File: src/rtl/note_spawner_if.sv
// note_spawner_if: RNG request/sample link for the note spawner.
// rng_enable requests a nibble; rng_rnd is valid while it is high.
interface note_spawner_if;
  logic       rng_enable;
  logic [3:0] rng_rnd;

  modport master (
    output rng_enable,
    input  rng_rnd
  );

  modport slave (
    input  rng_enable,
    output rng_rnd
  );
endinterface

File: src/rtl/note_spawner.sv
// note_spawner: beat-driven 4-lane note highway with key judging.
// Ports: clk, rst (async, active-low), start, pause, keys[3:0],
//   rng (master: rng_enable out, rng_rnd in), highway[4*ROWS-1:0],
//   bottom_row[3:0], hit, miss, streak[7:0], busy.
module note_spawner #(
  parameter int BEAT_DIV = 12500000,
  parameter int ROWS     = 8
) (
  input  logic              clk,
  input  logic              rst,
  input  logic              start,
  input  logic              pause,
  input  logic [3:0]        keys,
  note_spawner_if.master    rng,
  output logic [4*ROWS-1:0] highway,
  output logic [3:0]        bottom_row,
  output logic              hit,
  output logic              miss,
  output logic [7:0]        streak,
  output logic              busy
);

  localparam int CW =
    (BEAT_DIV > 1) ? $clog2(BEAT_DIV) : 1;
  localparam logic [CW-1:0] LAST = CW'(BEAT_DIV - 1);

  typedef enum logic [2:0] {
    IDLE,
    RUN_WAIT,
    REQ,
    CAPT,
    JUDGE,
    SHIFT
  } state_t;

  state_t        st;
  state_t        nxt;
  logic [CW-1:0] cnt;
  logic [3:0]    key_acc;
  logic [3:0]    keys_q;
  logic [3:0]    nib;
  logic [2:0]    pc;
  logic [3:0]    mask;
  logic          match;
  logic          j_hit;
  logic          j_miss;

  assign rng.rng_enable = (st == REQ) || (st == CAPT);
  assign busy       = (st != IDLE);
  assign bottom_row = highway[4*ROWS-1 -: 4];

  // Chords of three or four lanes become rests.
  assign pc = {2'b0, nib[0]} + {2'b0, nib[1]}
            + {2'b0, nib[2]} + {2'b0, nib[3]};
  assign mask = (pc > 3'd2) ? 4'h0 : nib;

  // An empty row with no presses is neither hit nor miss.
  assign match  = (key_acc == bottom_row);
  assign j_hit  = match && (bottom_row != 4'h0);
  assign j_miss = !match;

  always_ff @(posedge clk or negedge rst) begin
    if (!rst) st <= IDLE;
    else      st <= nxt;
  end

  always_comb begin
    nxt = st;
    case (st)
      IDLE:     if (start) nxt = RUN_WAIT;
      RUN_WAIT: if (!pause && cnt == LAST) nxt = REQ;
      REQ:      nxt = CAPT;
      CAPT:     nxt = JUDGE;
      JUDGE:    nxt = SHIFT;
      SHIFT:    nxt = RUN_WAIT;
      default:  nxt = IDLE;
    endcase
  end

  always_ff @(posedge clk or negedge rst) begin
    if (!rst) begin
      highway <= '0;
      streak  <= '0;
      hit     <= 1'b0;
      miss    <= 1'b0;
      cnt     <= '0;
      key_acc <= '0;
      keys_q  <= '0;
      nib     <= '0;
    end else begin
      keys_q <= keys;
      hit    <= 1'b0;
      miss   <= 1'b0;
      case (st)
        IDLE: begin
          if (start) begin
            highway <= '0;
            streak  <= '0;
            key_acc <= '0;
            cnt     <= '0;
          end
        end
        RUN_WAIT: begin
          if (!pause) begin
            key_acc <= key_acc | (keys & ~keys_q);
            cnt <= (cnt == LAST) ? '0 : cnt + CW'(1);
          end
        end
        CAPT: nib <= rng.rng_rnd;
        JUDGE: begin
          hit     <= j_hit;
          miss    <= j_miss;
          key_acc <= '0;
          unique case (1'b1)
            j_hit:
              if (streak != 8'hFF) streak <= streak + 8'd1;
            j_miss:  streak <= '0;
            default: ;
          endcase
        end
        SHIFT:
          highway <= {highway[4*ROWS-5:0], mask};
        default: ;
      endcase
    end
  end

endmodule

File: src/flat_wrapper.sv
// flat-port wrapper written by rule: the top's interface ports become plain ports
module note_spawner_flat 
#(
  parameter int BEAT_DIV = 12500000,
  parameter int ROWS     = 8
)
  (clk, rst, start, pause, keys, highway, bottom_row, hit, miss, streak, busy, rng_rng_enable, rng_rng_rnd);
  note_spawner_if rng_i ();
  input  logic clk;
  input  logic rst;
  input  logic start;
  input  logic pause;
  input  logic [3:0] keys;
  output logic [4*ROWS-1:0] highway;
  output logic [3:0] bottom_row;
  output logic hit;
  output logic miss;
  output logic [7:0] streak;
  output logic busy;
  output wire logic [$bits(rng_i.rng_enable)-1:0] rng_rng_enable;
  input wire logic [$bits(rng_i.rng_rnd)-1:0] rng_rng_rnd;
  assign rng_rng_enable = rng_i.rng_enable;
  assign rng_i.rng_rnd = rng_rng_rnd;
  note_spawner #(.BEAT_DIV(BEAT_DIV), .ROWS(ROWS)) u_core (.clk(clk), .rst(rst), .start(start), .pause(pause), .keys(keys), .rng(rng_i), .highway(highway), .bottom_row(bottom_row), .hit(hit), .miss(miss), .streak(streak), .busy(busy));
endmodule
File: config.mk
export PLATFORM = ihp-sg13g2
export DESIGN_NAME = note_spawner_flat
export DESIGN_NICKNAME = d
export VERILOG_FILES = /design/src/rtl/note_spawner_if.sv /design/src/rtl/note_spawner.sv /design/src/flat_wrapper.sv
export SDC_FILE = /design/constraint.sdc
export NUM_CORES = 1
export LEC_CHECK = 0
export ABC_AREA = 1
export ABC_CLOCK_PERIOD_IN_PS = 1450
export BUFFER_PORTS_ARGS = -buffer_cell sg13g2_buf_4
export CAP_MARGIN = 20
export CORE_MARGIN = 20
export CORE_UTILIZATION = 24
export DETAILED_ROUTE_END_ITERATION = 8
export GPL_ROUTABILITY_DRIVEN = 0
export MAX_ROUTING_LAYER = Metal4
export SLEW_MARGIN = 10
export SYNTH_ARGS = -nofsm -noshare
export SYNTH_HDL_FRONTEND = slang
export SYNTH_SLANG_ARGS = --single-unit
File: constraint.sdc
create_clock -name clk -period 1.45 [get_ports clk]
set_input_delay 0.2175 -clock clk [delete_from_list [all_inputs] [get_ports clk]]
set_output_delay 0.2175 -clock clk [all_outputs]
set_load 0.02 [all_outputs]
==> results.md, run 1 <==
* Status: finished with violations
* Violated checks: max-fanout violations
* Crit path capture type: flip-flop
* Metal4 Use GR at 0
* Fillcell total at 1793
* CTS sink cnt at between 80 and 90
* IO buf count at 59
* Ports at 60
* Synthesized area at approximately 0.0069 mm^2
* Startpoint Class: flip-flop
* #FFs+latches synth at between 80 and 90
* Worst reg2reg setup slack at 0.09 ns
* DIE AREA at around 0.044 mm^2
* Detailed placement HPWL at 9870 um
* Grt ovf at 0
* H-tree Lvls at 4
* RSZ-0062 raised after global routing: yes
* Power Total at approximately 0.0075 W
* Detail Route Antenna Nets at 0
* Worst IR Drop VDD at 0.00889 V
* Ranking of synthesized cells by area: dfrbpq_1, o21ai_1, nand2_1
* Vias in the first global route at between 3000 and 4000
* Reg clk slew, reported paths at about 0.030 ns
* GRT Metal3 Usage at 0.0661
* 1st-iter DRT viols at 118
* Share of cells above drive strength 1 at 0.211
* Worst-path maximum fanout at 4
* Starting Density at 0.250
* Synth warn at 1
* Syn Nets at 435
* Clk buf depth at 2
* CP Data Required Time at 1.63 ns
* Row count at 43
* DRC violations left at 0
* Syn Area/Cell at 16.2 um^2
* GRT Total Usage at 0.0560
* Cell Pwr Density at 846 mW/mm^2
* Non-Filler Instances at between 500 and 600
* Share of the synthesized area in the top cell type at 0.579
* Tightest Pin Transition at roughly 0.22 ns
* Multi-input logic area at roughly 0.0023 mm^2
* Worst Skew at 0.0102 ns
* Root Driver: buf_8
* Final hold vios at 0
* Hold Path Class: primary input to flip-flop
* Num CTS Buffers at 17
* Largest net degree at the start of global routing at 17
* Post-DR vias/cell at 5.56
* CP Data Arrival Time at approximately 1.5 ns
* Antenna cells at 0
* Wirelength per Cell at 23.4 um
* Gr busiest metal: Metal2
* Max Cap Violations at 0
* FMAX at roughly 0.74 GHz
* Pins Over Slew Limit at 0
* Leading area contributor after synthesis: dfrbpq_1
* CTS tree: done
* Final setup violating endpoints at 0
* Initial antenna violation count at 0
* Primary FF master, synth: dfrbpq_1
* Die span in y at roughly 210 um
* Storage cell area at 0.00397 mm^2
* Core Box Area at 0.0274 mm^2
* GR Util Metal2 at 0.0990
* DRT Pass-1 Iters at 4
* Worst slew margin at 0.912
* Synthesis-to-finish area growth at 28.7%
* Clock Latency Late Sink at 0.30 ns
* Leakage Power at 1210 nW
* Netlist cell types at 30
* Vias at slightly above 3000
* DIE WIDTH at about 210 um
* Critical path type: flip-flop to flip-flop
* Total Wirelength at around 13000 um
* Max-fanout violation count at 1
* Nets at 548
* Tapcells at 0
* Dpl cells at 507
* Post-synthesis sequential area ratio at 0.579
* Mapped Cells at approximately 420
* Fin crit share at 0.935
* First-pass GRT wire length at 20200 um
* Final min period at 1.36 ns
[cell type report]
| type | count | share of cell area |
|---|---|---|
| Multi-Input combinational cell | 250 | 0.260 |
| Sequential cell | 81 | 0.451 |
| Clock buffer | 17 | 0.0850 |
| Timing Repair Buffer | 107 | 0.144 |
| Clock inverter | 15 | 0.00926 |
| Inverter | 79 | 0.0502 |
[final timing paths]
kind | from | end | cells past startpoint
setup / recovery | u_core.cnt[9] | u_core.cnt[23] | 10
hold / removal | rng_rng_rnd[1] | u_core.nib[1] | 3
setup reg to reg | u_core.cnt[9] | u_core.cnt[23] | 10
hold reg to reg | u_core.nib[0] | u_core.highway[0] | 2
max in group asynchronous | rst | u_core.keys_q[1] | 3
min in group asynchronous | rst | u_core.st[2] | 1
[stage by stage]
step / hold WS (ns) / cell area, um^2 / util / TNS [ns] / setup WS [ns]
after floorplan: 0.250 / 6850 / - / 0 / 0.164
after global placement: 0.283 / 7830 / 0.286 / 0 / 0.0792
after detailed placement: 0.293 / 7830 / 0.286 / 0 / 0.0355
after CTS: 0.0902 / 8730 / 0.319 / 0 / 0.0268
after global routing: 0.0956 / 8810 / 0.322 / -0.0655 / -0.0228
final: 0.102 / 8810 / 0.322 / 0 / 0.0943
[critical path, stage by stage (launching register included)]
cell and delay, ns:
dfrbpq_1 0.21, nand3_1 0.13, nor2_2 0.10, nand3_1 0.16
nor3_2 0.11, nand3_1 0.12, nor3_2 0.16, nand3_1 0.10
nand2_1 0.05, nand2_1 0.05, nor2b_1 0.05
[metal layers]
layer / routed length (um) / share of wire
Metal5: 0 / 0
Metal4: 216 / 0.017
Metal3: 5810 / 0.45
Metal2: 6800 / 0.53
[kinds of logic (layout without fill, tap and decap cells)]
kind of cell,after synthesis,after routing,synth area share
AO/OA/AOI/OAI,76,76,0.102
XOR/XNOR,5,5,0.0106
buffers and inverters,92,218,0.0892
flip-flops,81,81,0.579
multiplexers,2,2,0.00530
AND/OR/NAND/NOR,167,167,0.213
[registers in the layout, indices dropped and copies added, names as in the netlist]
register        flops
u_core.cnt         24
u_core.highway     32
u_core.hit          1
u_core.key_acc      4
u_core.keys_q       4
u_core.miss         1
u_core.nib          4
u_core.st           3
u_core.streak       8
[timing repair]
item                                    4_1_cts  5_1_grt
resized for setup                             0       12
endpoints found under the hold margin         4        0
setup buffers                                 0        6
endpoints found under the setup margin        0       51
hold buffers                                  4        0
[cell usage in the layout, fill, tap and decap left out, drive strengths merged]
cell type / n
nor4: 6
and2: 3
a21o: 2
or2: 1
mux2: 2
nor2b: 1
xnor2: 1
nor2: 40
a21oi: 20
nand3: 22
nand2b: 1
buf: 120
o21ai: 54
inv: 94
nand4: 4
nor3: 18
nand3b: 6
and3: 1
dlygate4sd3: 4
xor2: 4
dfrbpq: 81
nand2: 64
[power breakdown]
part / internal (W) / switching, W
sequential: 0.00340 / 0.000135
clock: 0.00168 / 0.000747
combinational: 0.000526 / 0.000972
[cell usage after synthesis, types with 2 or more instances]
cell type / instances
dfrbpq_1: 81
nand3_1: 22
nand2_2: 5
and2_1: 3
nor2_2: 6
a21oi_1: 19
buf_8: 4
nor4_1: 6
nand4_1: 4
inv_1: 74
xor2_1: 4
inv_2: 4
a21o_1: 2
mux2_1: 2
nor2_1: 34
o21ai_1: 54
nand3b_1: 6
nor3_2: 7
nor3_1: 11
nand2_1: 59
buf_1: 7
Note: power is estimated with default switching activity, not from simulation.
==> run 2: changes to the inputs <==
Settings changed: ABC_CLOCK_PERIOD_IN_PS 1450 to 1420, SLEW_MARGIN 10 to unset.
Clock period 1.45 ns to 1.42 ns, I/O delays scaled along.
==> run 2 against run 1 <==
Against the previous run:
- the run still ends with max-fanout violations unresolved
- sequential power rose by 2%
- largest cell class unchanged
- highest routed layer unchanged
- non-clock buffer count rose by 19
- critical endpoint is now u_core.cnt[11]
- combinational power rose by 8%
==> results.md, run 2 (synthesis results as in run 1) <==
* Status: finished with violations (unchanged)
* Violated checks: max-fanout violations (unchanged)
* DIE AREA at 0.0437 mm^2 (unchanged)
* Setup TNS at 0 ns (unchanged)
* Pins Over Slew Limit at 0 (unchanged)
* Final hold vios at 0 (unchanged)
* CP Data Required Time at 1.59 ns (was 1.63 ns)
* CTS sink cnt at 81 (unchanged)
* Vias at 3162 (was 3051)
* Largest net degree at the start of global routing at 17 (unchanged)
* DIE WIDTH at 209 um (unchanged)
* Hold Path Class: primary input to flip-flop (unchanged)
* Worst-path maximum fanout at 5 (was 4)
* Core Box Area at 0.0274 mm^2 (unchanged)
* Largest register FFs at 32 (unchanged)
* Commonest non-fill, non-tap cells in the layout: inv_1, dfrbpq_1, buf_4, nand2_1, o21ai_1 (unchanged)
* Clk buf depth at 2 (unchanged)
* Starting Density at 0.250 (unchanged)
* Clock power share at 0.323 (was 0.326)
* Final instance area at 0.00898 mm^2 (was 0.00881 mm^2)
* CP Data Arrival Time at 1.51 ns (was 1.53 ns)
* Detail Route Antenna Nets at 0 (unchanged)
* Worst slew margin at 0.910 (was 0.912)
* Crit path top cell by count: nor3_2 (was nand3_1)
* Antenna cells at 0 (unchanged)
* Cell Pwr Density at 859 mW/mm^2 (was 846 mW/mm^2)
* Most common cell after layout, fill and taps aside: inv_1 (unchanged)
* Num CTS Buffers at 17 (unchanged)
* Reg clk slew, reported paths at 0.03 ns (about the same)
* Startpoint Class: flip-flop (unchanged)
* Tightest Pin Transition at 0.226 ns (was 0.221 ns)
* Final setup violating endpoints at 0 (unchanged)
* Worst Skew at 0.00798 ns (was 0.0102 ns)
* Root Driver: buf_8 (unchanged)
* Final min period at 1.34 ns (was 1.36 ns)
* Setup Slack @ Placement at 0.0110 ns (was 0.0355 ns)
* Die span in y at 209 um (unchanged)
* First-pass GRT wire length at 20200 um (about the same)
* Power Internal at 0.00576 W (was 0.00560 W)
* FMAX at 0.748 GHz (was 0.738 GHz)
* Sequential share of power at 0.467 (was 0.474)
* DRC violations left at 0 (unchanged)
* Total Wirelength at 13200 um (was 12800 um)
* Sw power at 0.00195 W (was 0.00185 W)
* CTS tree: done (unchanged)
* Nets at 567 (was 548)
* Detailed placement HPWL at 9950 um (was 9870 um)
* Switching Share at 0.253 (was 0.249)
* Slowest cell delay on critical path at 0.20 ns (was 0.21 ns)
* Share of cells above drive strength 1 at 0.220 (was 0.211)
* Grt ovf at 0 (unchanged)
* Fin crit share at 0.941 (was 0.935)
* Post-Place Cell Area at 0.00782 mm^2 (was 0.00783 mm^2)
* Fillcell total at 1795 (was 1793)
* IO buf count at 59 (unchanged)
* Clock Latency Late Sink at 0.30 ns (about the same)
* Fin worst setup slack at 0.0835 ns (was 0.0943 ns)
* Max-fanout violation count at 1 (unchanged)
* GRT Total Usage at 0.0561 (was 0.0560)
* Crit path cell chain: buf_2 > nor3_2 > a21oi_2 > nand3_1 > buf_4 > nor2_2 > nand2_2 > nor3_2 > and2_1 > nor2_1 > nor3_2 (was nand3_1 > nor2_2 > nand3_1 > nor3_2 > nand3_1 > nor3_2 > nand3_1 > nand2_1 > nand2_1 > nor2b_1)
* DRT Pass-1 Iters at 5 (was 4)
* Initial antenna violation count at 0 (unchanged)
* Combinational share of power at 0.209 (was 0.201)
* Vias in the first global route at 3134 (was 3085)
* Crit path capture type: flip-flop (unchanged)
* Worst IR Drop VDD at 0.0307 V (was 0.00889 V)
* Wirelength per Cell at 23.3 um (was 23.4 um)
* Crit-path slowest cell: dfrbpq_2 (was dfrbpq_1)
* Post-DR vias/cell at 5.57 (was 5.56)
* Tapcells at 0 (unchanged)
* Top flop regs: u_core.highway (32), u_core.cnt (24), u_core.streak (8) (unchanged)
* Critical path type: flip-flop to flip-flop (unchanged)
* Reg with most FFs: u_core.highway (unchanged)
* 1st-iter DRT viols at 103 (was 118)
* Leakage Power at 1210 nW (about the same)
* Finished Core Util at 0.328 (was 0.322)
* Synthesis-to-finish area growth at 31.0% (was 28.7%)
* Ports at 60 (unchanged)
* Row count at 43 (unchanged)
* Max Cap Violations at 0 (unchanged)
* Hold Slack at 0.0916 ns (was 0.102 ns)
* H-tree Lvls at 4 (unchanged)
## run 2: cell types whose count changed in the layout (fill, tap and decap cells not counted), moves of 2 or more
cell,delta
buf_1,+15
buf_2,+4
dfrbpq_1,-3
dfrbpq_2,+3
nand2_1,-2
nand2_2,+2
## run 2: final timing paths
check	to	startpoint	depth (start not counted)	slack, ns
min reg2reg	u_core.highway[1]	u_core.nib[1]	2	0.30
min	u_core.nib[0]	rng_rng_rnd[0]	3	0.09
max in group asynchronous	u_core.cnt[22]	rst	3	0.84
max	u_core.cnt[11]	u_core.st[1]	11	0.08
min in group asynchronous	u_core.highway[12]	rst	1	0.12
max reg2reg	u_core.cnt[11]	u_core.st[1]	11	0.08
## run 2: area by class of cell
type / instances / area [um^2] / area share
clock inverter: 15 / 81.6 / 0.00909
multi-input combinational: 250 / 2300 / 0.257
clock buffer: 17 / 749 / 0.0835
sequential: 81 / 3980 / 0.443
inverter: 79 / 446 / 0.0497
timing repair buffer: 126 / 1420 / 0.158
## run 2: metal layers
layer / global-route usage / up-vias / routed length [um]
Metal5: - / - / 0
Metal4: 0 / 0 / 264
Metal3: 0.0671 / 48 / 6000
Metal2: 0.0978 / 1421 / 6960
Metal1: - / 1693 / -
## run 2: repair_timing
| item | in CTS | in global routing |
|---|---|---|
| endpoints found under the hold margin | 4 | 0 |
| pin swaps | 1 | 7 |
| endpoints found under the setup margin | 1 | 52 |
| hold buffers | 4 | 0 |
| resized for setup | 0 | 18 |
| setup buffers | 1 | 25 |
## run 2: through the flow
stage / total power, W / std cells
floorplan: 0.00473 / 423
global placement: 0.00509 / 506
detailed placement: 0.00511 / 506
CTS: 0.00764 / 543
global route: 0.00804 / 568
finish: 0.00771 / 568
## run 2: power groups by stage
| stage | logic (W) | clock network [W] | registers, W |
|---|---|---|---|
| finish | 0.00162 | 0.00249 | 0.00360 |
| CTS | 0.00151 | 0.00253 | 0.00360 |
| global route | 0.00180 | 0.00262 | 0.00363 |
| detailed placement | 0.00148 | 0 | 0.00363 |
| floorplan | 0.00108 | 0 | 0.00364 |
| global placement | 0.00147 | 0 | 0.00362 |
## run 2: critical path, delay by kind of cell (launching register included)
| kind | cells | cell delay (ns) |
|---|---|---|
| AO/OA/AOI/OAI | 1 | 0.09 |
| flip-flops | 1 | 0.20 |
| AND/OR/NAND/NOR | 8 | 0.72 |
| buffers and inverters | 2 | 0.21 |
==> run 3: changes to the inputs <==
Settings changed: PLACE_DENSITY set to 0.44.
==> run 3 against run 2 <==
Against the previous run:
- the run still ends with max-fanout violations unresolved
- global-route usage is 0.42 points higher
- sequential power hardly changed
- clock skew is 0.0017 ns lower
- highest routed layer unchanged
- critical endpoint is now u_core.cnt[23]
==> results.md, run 3 (synthesis results as in run 1) <==
* Starting Density at 0.250 (unchanged)
* Gr busiest metal: Metal2 (unchanged)
* Final min period at 1.35 ns (was 1.34 ns)
* Worst Skew at 0.00625 ns (was 0.00798 ns)
* Critical path type: flip-flop to flip-flop (unchanged)
* Reg with most FFs: u_core.highway (unchanged)
* Violated checks: max-fanout violations (unchanged)
* Fillcell total at 1835 (was 1795)
* Num CTS Buffers at 17 (unchanged)
* Crit path top cell by count: nand3_1 (was nor3_2)
* Wirelength per Cell at 24.0 um (was 23.3 um)
* Max Cap Violations at 0 (unchanged)
* Clk buf depth at 2 (unchanged)
* GRT Metal3 Usage at 0.0740 (was 0.0671)
* CTS sink cnt at 81 (unchanged)
* Metal4 Use GR at 0 (unchanged)
* Worst reg2reg setup slack at 0.07 ns (was 0.08 ns)
* Detail Route Antenna Nets at 0 (unchanged)
* Row count at 43 (unchanged)
* CP Data Arrival Time at 1.52 ns (was 1.51 ns)
* Share of cells above drive strength 1 at 0.224 (was 0.220)
* GRT Total Usage at 0.0603 (was 0.0561)
* DRT Pass-1 Iters at 4 (was 5)
* Reg clk slew, reported paths at 0.03 ns (about the same)
* Slowest cell delay on critical path at 0.20 ns (about the same)
* Synthesis-to-finish area growth at 30.3% (was 31.0%)
* Initial antenna violation count at 0 (unchanged)
* Startpoint Class: flip-flop (unchanged)
* Status: finished with violations (unchanged)
* Power Total at 0.00773 W (was 0.00771 W)
* 1st-iter DRT viols at 107 (was 103)
* Vias in the first global route at 3320 (was 3134)
* DRC violations left at 0 (unchanged)
* RR Endpoint: u_core.cnt[23] (was u_core.cnt[11])
* FMAX at 0.742 GHz (was 0.748 GHz)
* Tightest Pin Transition at 0.239 ns (was 0.226 ns)
* Leakage Power at 1200 nW (was 1210 nW)
* Tapcells at 0 (unchanged)
* GR Util Metal2 at 0.103 (was 0.0978)
* Fin crit share at 0.949 (was 0.941)
* Hold endpoint: u_core.nib[0] (unchanged)
* Top flop regs: u_core.highway (32), u_core.cnt (24), u_core.streak (8) (unchanged)
* DIE WIDTH at 209 um (unchanged)
* Hold Path Class: primary input to flip-flop (unchanged)
* Pins Over Slew Limit at 0 (unchanged)
* Worst IR Drop VDD at 0.0110 V (was 0.0307 V)
* Setup TNS at 0 ns (unchanged)
* Commonest non-fill, non-tap cells in the layout: inv_1, dfrbpq_1, buf_4, nand2_1, o21ai_1 (unchanged)
* Grt ovf at 0 (unchanged)
* Crit-path slowest cell: dfrbpq_2 (unchanged)
* Detailed placement HPWL at 10600 um (was 9950 um)
* Post-DR vias/cell at 5.45 (was 5.57)
* Worst-path maximum fanout at 4 (was 5)
* Vias at 3063 (was 3162)
* Ports at 60 (unchanged)
* IO buf count at 59 (unchanged)
* Core Box Area at 0.0274 mm^2 (unchanged)
* RSZ-0062 raised after global routing: yes
* Final hold vios at 0 (unchanged)
* DIE AREA at 0.0437 mm^2 (unchanged)
* Setup Slack @ Placement at -0.0277 ns (was 0.0110 ns)
* Max-fanout violation count at 1 (unchanged)
* Nets at 561 (was 567)
* Crit path cell chain: nand3_1 > nor2_2 > nand3_1 > nor3_2 > nand3_1 > nor3_2 > nand3_1 > nand2_1 > nand2_1 > nor2b_1 (was buf_2 > nor3_2 > a21oi_2 > nand3_1 > buf_4 > nor2_2 > nand2_2 > nor3_2 > and2_1 > nor2_1 > nor3_2)
* Largest net degree at the start of global routing at 17 (unchanged)
* Largest register FFs at 32 (unchanged)
* Antenna cells at 0 (unchanged)
* Worst reg2reg path startpoint: u_core.cnt[10] (was u_core.st[1])
* Critical hold path startpoint: rng_rng_rnd[0] (unchanged)
* Fin worst setup slack at 0.0729 ns (was 0.0835 ns)
* Root Driver: buf_8 (unchanged)
* Cell Pwr Density at 866 mW/mm^2 (was 859 mW/mm^2)
* First-pass GRT wire length at 21500 um (was 20200 um)
* Die span in y at 209 um (unchanged)
* Total Wirelength at 13500 um (was 13200 um)
* Worst slew margin at 0.905 (was 0.910)
* CTS tree: done (unchanged)
* Clock Latency Late Sink at 0.30 ns (about the same)
* Crit path capture type: flip-flop (unchanged)
* Hold path depth at 3 (unchanged)
* R2R depth at 10 (was 11)
* Final setup violating endpoints at 0 (unchanged)
* Most common cell after layout, fill and taps aside: inv_1 (unchanged)
* CP Data Required Time at 1.60 ns (was 1.59 ns)
* Hold Slack at 0.0943 ns (was 0.0916 ns)
* H-tree Lvls at 4 (unchanged)
-- run 3: cell types whose count changed in the layout (fill, tap and decap cells not counted), sizes merged --
| cell | delta |
|---|---|
| buf | -6 |
-- run 3: critical path, delay by kind of cell (launching register included) --
family | cells | cell delay [ns]
flip-flops | 1 | 0.20
AND/OR/NAND/NOR | 10 | 1.04
-- run 3: layer usage --
layer   share of wire  routed length [um]
Metal5              0                   0
Metal4          0.012                 161
Metal3           0.46                6180
Metal2           0.53                7140
-- run 3: final cells by class --
type / instances / area, um^2 / area share
inverters: 79 / 443 / 0.0496
repair buffers: 120 / 1380 / 0.154
clock buffers: 17 / 749 / 0.0840
flip-flops and latches: 81 / 3980 / 0.445
multi-input cells: 250 / 2300 / 0.258
clock inverters: 15 / 81.6 / 0.00915
-- run 3: where the power goes --
part | total, W | internal (W) | switching, W
Clock | 0.00250 | 0.00172 | 0.000784
Combinational | 0.00163 | 0.000605 | 0.00102
Sequential | 0.00360 | 0.00346 | 0.000135
-- run 3: through the flow --
stage	cells	instance area, um^2	utilization
after global placement	522	7940	0.290
final	562	8930	0.326
after CTS	560	8860	0.324
after detailed placement	522	7940	0.290
after global routing	562	8930	0.326
after floorplan	423	6850	-
-- run 3: worst max path at each step --
stage                              start                  to  slack, ns
after floorplan             u_core.st[1]      u_core.cnt[11]       0.13
after global placement      u_core.st[1]      u_core.cnt[15]       0.04
after detailed placement    u_core.st[1]      u_core.cnt[15]      -0.03
after CTS                   u_core.st[1]  u_core.highway[18]       0.06
after global routing      u_core.cnt[10]      u_core.cnt[23]      -0.05
final                     u_core.cnt[10]      u_core.cnt[23]       0.07
-- run 3: what timing repair did --
item                                    in CTS  in global routing
pin swaps                                    1                  7
setup buffers                                2                  2
gates resized for setup                      0                 17
hold buffers                                 4                  0
endpoints found under the setup margin      20                 42
endpoints found under the hold margin        4                  0
